File: src/rtl/basicgates_df_mux_if.sv
// Operand/result bundle for basicgates_df_mux: the two operands and the six
// registered gate outputs, all WIDTH lanes wide.
interface basicgates_df_mux_if #(
    parameter int WIDTH = 1
);
    logic [WIDTH-1:0] a;
    logic [WIDTH-1:0] b;
    logic [WIDTH-1:0] out_and;
    logic [WIDTH-1:0] out_or;
    logic [WIDTH-1:0] out_nand;
    logic [WIDTH-1:0] out_nor;
    logic [WIDTH-1:0] out_xor;
    logic [WIDTH-1:0] out_xnor;

    modport master (
        output a,
        output b,
        input  out_and,
        input  out_or,
        input  out_nand,
        input  out_nor,
        input  out_xor,
        input  out_xnor
    );

    modport slave (
        input  a,
        input  b,
        output out_and,
        output out_or,
        output out_nand,
        output out_nor,
        output out_xor,
        output out_xnor
    );
endinterface

File: src/rtl/basicgates_df_mux.sv
// Registered bank of six two-input gates, each built as a 2:1 mux selected by
// operand a, with b, ~b or a constant on the data legs; one-cycle latency.
module basicgates_df_mux #(
    parameter int WIDTH = 1
) (
    input logic                clk,
    input logic                rst_n,
    basicgates_df_mux_if.slave bus
);

    function automatic logic mux2(input logic sel, input logic leg_hi, input logic leg_lo);
        return sel ? leg_hi : leg_lo;
    endfunction

    logic [WIDTH-1:0] and_d,  or_d,  nand_d,  nor_d,  xor_d,  xnor_d;
    logic [WIDTH-1:0] and_q,  or_q,  nand_q,  nor_q,  xor_q,  xnor_q;

    // Each lane picks its "a=1" or "a=0" leg independently; no cross-lane terms.
    always_comb begin
        and_d  = '0;
        or_d   = '0;
        nand_d = '0;
        nor_d  = '0;
        xor_d  = '0;
        xnor_d = '0;
        for (int i = 0; i < WIDTH; i++) begin
            and_d[i]  = mux2(bus.a[i], bus.b[i],  1'b0);
            or_d[i]   = mux2(bus.a[i], 1'b1,      bus.b[i]);
            nand_d[i] = mux2(bus.a[i], ~bus.b[i], 1'b1);
            nor_d[i]  = mux2(bus.a[i], 1'b0,      ~bus.b[i]);
            xor_d[i]  = mux2(bus.a[i], ~bus.b[i], bus.b[i]);
            xnor_d[i] = mux2(bus.a[i], bus.b[i],  ~bus.b[i]);
        end
    end

    // Reset clears every output to 0, so the complement pairs are both 0 until
    // the first edge after release.
    always_ff @(posedge clk or negedge rst_n) begin
        if (!rst_n) begin
            and_q  <= '0;
            or_q   <= '0;
            nand_q <= '0;
            nor_q  <= '0;
            xor_q  <= '0;
            xnor_q <= '0;
        end else begin
            and_q  <= and_d;
            or_q   <= or_d;
            nand_q <= nand_d;
            nor_q  <= nor_d;
            xor_q  <= xor_d;
            xnor_q <= xnor_d;
        end
    end

    assign bus.out_and  = and_q;
    assign bus.out_or   = or_q;
    assign bus.out_nand = nand_q;
    assign bus.out_nor  = nor_q;
    assign bus.out_xor  = xor_q;
    assign bus.out_xnor = xnor_q;

endmodule

File: src/flat_wrapper.sv
// flat-port wrapper written by rule: the top's interface ports become plain ports
module basicgates_df_mux_flat 
#(
    parameter int WIDTH = 1
)
  (clk, rst_n, bus_a, bus_b, bus_out_and, bus_out_or, bus_out_nand, bus_out_nor, bus_out_xor, bus_out_xnor);
  basicgates_df_mux_if #(.WIDTH(WIDTH)) bus_i ();
  input logic clk;
  input logic rst_n;
  input wire logic [$bits(bus_i.a)-1:0] bus_a;
  input wire logic [$bits(bus_i.b)-1:0] bus_b;
  output wire logic [$bits(bus_i.out_and)-1:0] bus_out_and;
  output wire logic [$bits(bus_i.out_or)-1:0] bus_out_or;
  output wire logic [$bits(bus_i.out_nand)-1:0] bus_out_nand;
  output wire logic [$bits(bus_i.out_nor)-1:0] bus_out_nor;
  output wire logic [$bits(bus_i.out_xor)-1:0] bus_out_xor;
  output wire logic [$bits(bus_i.out_xnor)-1:0] bus_out_xnor;
  assign bus_i.a = bus_a;
  assign bus_i.b = bus_b;
  assign bus_out_and = bus_i.out_and;
  assign bus_out_or = bus_i.out_or;
  assign bus_out_nand = bus_i.out_nand;
  assign bus_out_nor = bus_i.out_nor;
  assign bus_out_xor = bus_i.out_xor;
  assign bus_out_xnor = bus_i.out_xnor;
  basicgates_df_mux #(.WIDTH(WIDTH)) u_core (.clk(clk), .rst_n(rst_n), .bus(bus_i));
endmodule
File: config.mk
export PLATFORM = ihp-sg13g2
export DESIGN_NAME = basicgates_df_mux_flat
export DESIGN_NICKNAME = d
export VERILOG_FILES = /design/src/rtl/basicgates_df_mux_if.sv /design/src/rtl/basicgates_df_mux.sv /design/src/flat_wrapper.sv
export SDC_FILE = /design/constraint.sdc
export NUM_CORES = 1
export LEC_CHECK = 0
export BUFFER_PORTS_ARGS = -buffer_cell sg13g2_buf_4
export CAP_MARGIN = 20
export CORE_AREA = 20 20 83 86
export CTS_BUF_LIST = sg13g2_buf_2 sg13g2_buf_4 sg13g2_buf_8
export CTS_CLUSTER_DIAMETER = 30
export CTS_CLUSTER_SIZE = 8
export DETAILED_ROUTE_END_ITERATION = 7
export DIE_AREA = 0 0 103 106
export GPL_TIMING_DRIVEN = 0
export PLACE_DENSITY_LB_ADDON = 0.2
export SLEW_MARGIN = 40
export SYNTH_ARGS = -nofsm -noshare
export SYNTH_HDL_FRONTEND = slang
export SYNTH_SLANG_ARGS = --single-unit
export TNS_END_PERCENT = 5
File: constraint.sdc
create_clock -name clk -period 0.8 [get_ports clk]
set_input_delay 0.04 -clock clk [delete_from_list [all_inputs] [get_ports clk]]
set_output_delay 0.04 -clock clk [all_outputs]
set_load 0.01 [all_outputs]
==> impl_metrics.yaml <==
pwr:
  max-vdd-ir-drop_mv: 9.78
  p_per_area_nw_per_um2: 1180
  power.leakage_uw: 0.206
synthesis:
  syn_nets: 16
  synth_warnings: 1
  synth-compound-area-share_pct: 0
  synth_comb_area_leader: "simple AND/OR/NAND/NOR gates"
  synth_top_area_share_pct: 82.7
  synth_cell_types: 7
  synth.avg_cell_area_um2: 29.6
  yosys.area_share.simple_pct: 9.18
  synth_seq_cells: 6
  synthMuxAreaShare_pct: 0
  synth_xor_area_share_pct: 8.16
  yosysSeqAreaShare_pct: 82.7
  synthCells: 12
  synth_top_area_cell: "dfrbpq_1"
  synth_area_um2: 356
  synth_area_leaders: "dfrbpq_1, xnor2_1, xor2_1"
floorplanning:
  initial_core_util_pct: 9.42
  coreArea_um2: 3770
  dieArea_um2: 10900
  num_rows: 16
  die_width_um: 103
  taps: 0
  io-pin-count: 10
  die_height_um: 106
global_routing:
  grt_pass1_wl_um: 921
  grt_max_degree: 7
  grt_pass1_vias: 133
  overflow: 0
  grtUsageTotal_pct: 1.05
  antenna_found_initial: 0
setup_path:
  crit_fanout: 1
  cp-end-kind: "primary output"
  crit_family: "flip-flops"
  start_kind: "flop"
  cp.arrival_ns: 0.41
  max_stage_delay_ns: 0.18
  crit_path_cell_trace: "buf_4"
  required_ns: 0.76
  critPathSlowestCell: "dfrbpq_1"
  path_buf_inv: 1
  worstSetupPathType: "flop to primary output"
clock_network:
  cts_setup_buffers: 0
  cts_made_buffers: 3
  clk_pin_slew_ns: 0.04
  cts_tree: "built"
  clockBufferDepth: 2
  cts_sinks: 6
  cts_resized: 0
  hold_buffers: 0
  htreeDepth: 1
  cts-root-buf: "buf_2"
placement:
  io_buffers: 9
  dp.cells: 21
  place_ws_ns: 0.452
  routabilityCongestion: 0.530
layout:
  multiInputGateArea_um2: 61.7
  final_cells: 24
  fin_util_pct: 13.6
  area_growth_pct: 44.4
  diodes: 0
  layout.nets: 30
  drive_above_1_share_pct: 50.0
  fillers: 280
  seq_area_um2: 294
sta:
  rsz0062_at_grt: "false"
  timing.final.max_slew_violations: 0
  tns_ns: 0
  post-route-period-util_pct: 56.7
  fanout_violations: 0
  setup_ws_ns: 0.346
  fmax_mhz: 2200
  holdWs_ns: 0.0491
  setup_violations: 0
  finalCriticalPeriod_ns: 0.454
  hold_viol: 0
  relSlewSlack_pct: 97.6
  worstMarginPinSlew_ns: 0.0592
drt:
  first_pass_iters: 2
  ant_nets: 0
  via_per_inst: 4.71
  drc: 0
  wl_per_cell_um: 27.9
  wl_um: 669
  vias: 113
  drtIter0Drc: 6
flow_run:
  cap_violations: 0
outcome:
  status: "complete, no violations"
min_path:
  min_path_type: "primary input to flop"
  whs_path_depth: 2
  min_to: "u_core.bus.out_nor"
  hp-start: "bus_b"
[cells by family after synthesis]
| kind of cell | Yosys count |
|---|---|
| flip-flops | 6 |
| AND/OR/NAND/NOR | 4 |
| XOR/XNOR | 2 |
[per-layer routing]
metal	routed length (um)	global-route usage, %	vias to the layer above
Metal1	-	-	67
Metal2	165	1.24	46
Metal3	504	2.70	0
Metal4	0	0	0
Metal5	0	0	-
[worst max path at each step]
stage	startpoint	end	cells past startpoint	slack [ns]
5_1_grt	u_core.bus.out_xor	bus_out_xor	1	0.30
6_report	u_core.bus.out_xor	bus_out_xor	1	0.35
2_1_floorplan	bus_a	u_core.bus.out_or	1	0.55
3_3_place_gp	bus_a	u_core.bus.out_xor	2	0.47
4_1_cts	u_core.bus.out_xor	bus_out_xor	1	0.34
3_5_place_dp	bus_a	u_core.bus.out_xor	2	0.45
[power breakdown]
group	internal, uW	switching, uW
Sequential	416	3.66
Combinational	30.6	20.9
Clock	73.5	62.1
[stage by stage]
step                power, uW  cell area [um^2]
finish                    607               513
global route              632               513
CTS                       614               513
detailed placement        477               486
global placement          475               486
floorplan                 434               356
[placed cells by master, fill, tap and decap left out]
cell type	synthesis	final
buf_2	0	3
dfrbpq_1	6	6
buf_4	0	9
xor2_1	1	1
or2_1	1	1
nor2_1	1	1
nand2_1	1	1
and2_1	1	1
xnor2_1	1	1
[Yosys cell counts]
master and n:
and2_1 1, dfrbpq_1 6, nand2_1 1, nor2_1 1, or2_1 1, xnor2_1 1
xor2_1 1
[flip-flops by register name (all words and copies together) (netlist names)]
register,count
u_core.bus.out_and,1
u_core.bus.out_or,1
u_core.bus.out_xor,1
u_core.bus.out_xnor,1
u_core.bus.out_nand,1
u_core.bus.out_nor,1
[area by class of cell]
type	instances	area share, %
clock buffer	3	5.30
multi-input combinational	6	12.0
sequential	6	57.2
timing repair buffer	9	25.4
Note: power is estimated with default switching activity, not from simulation.
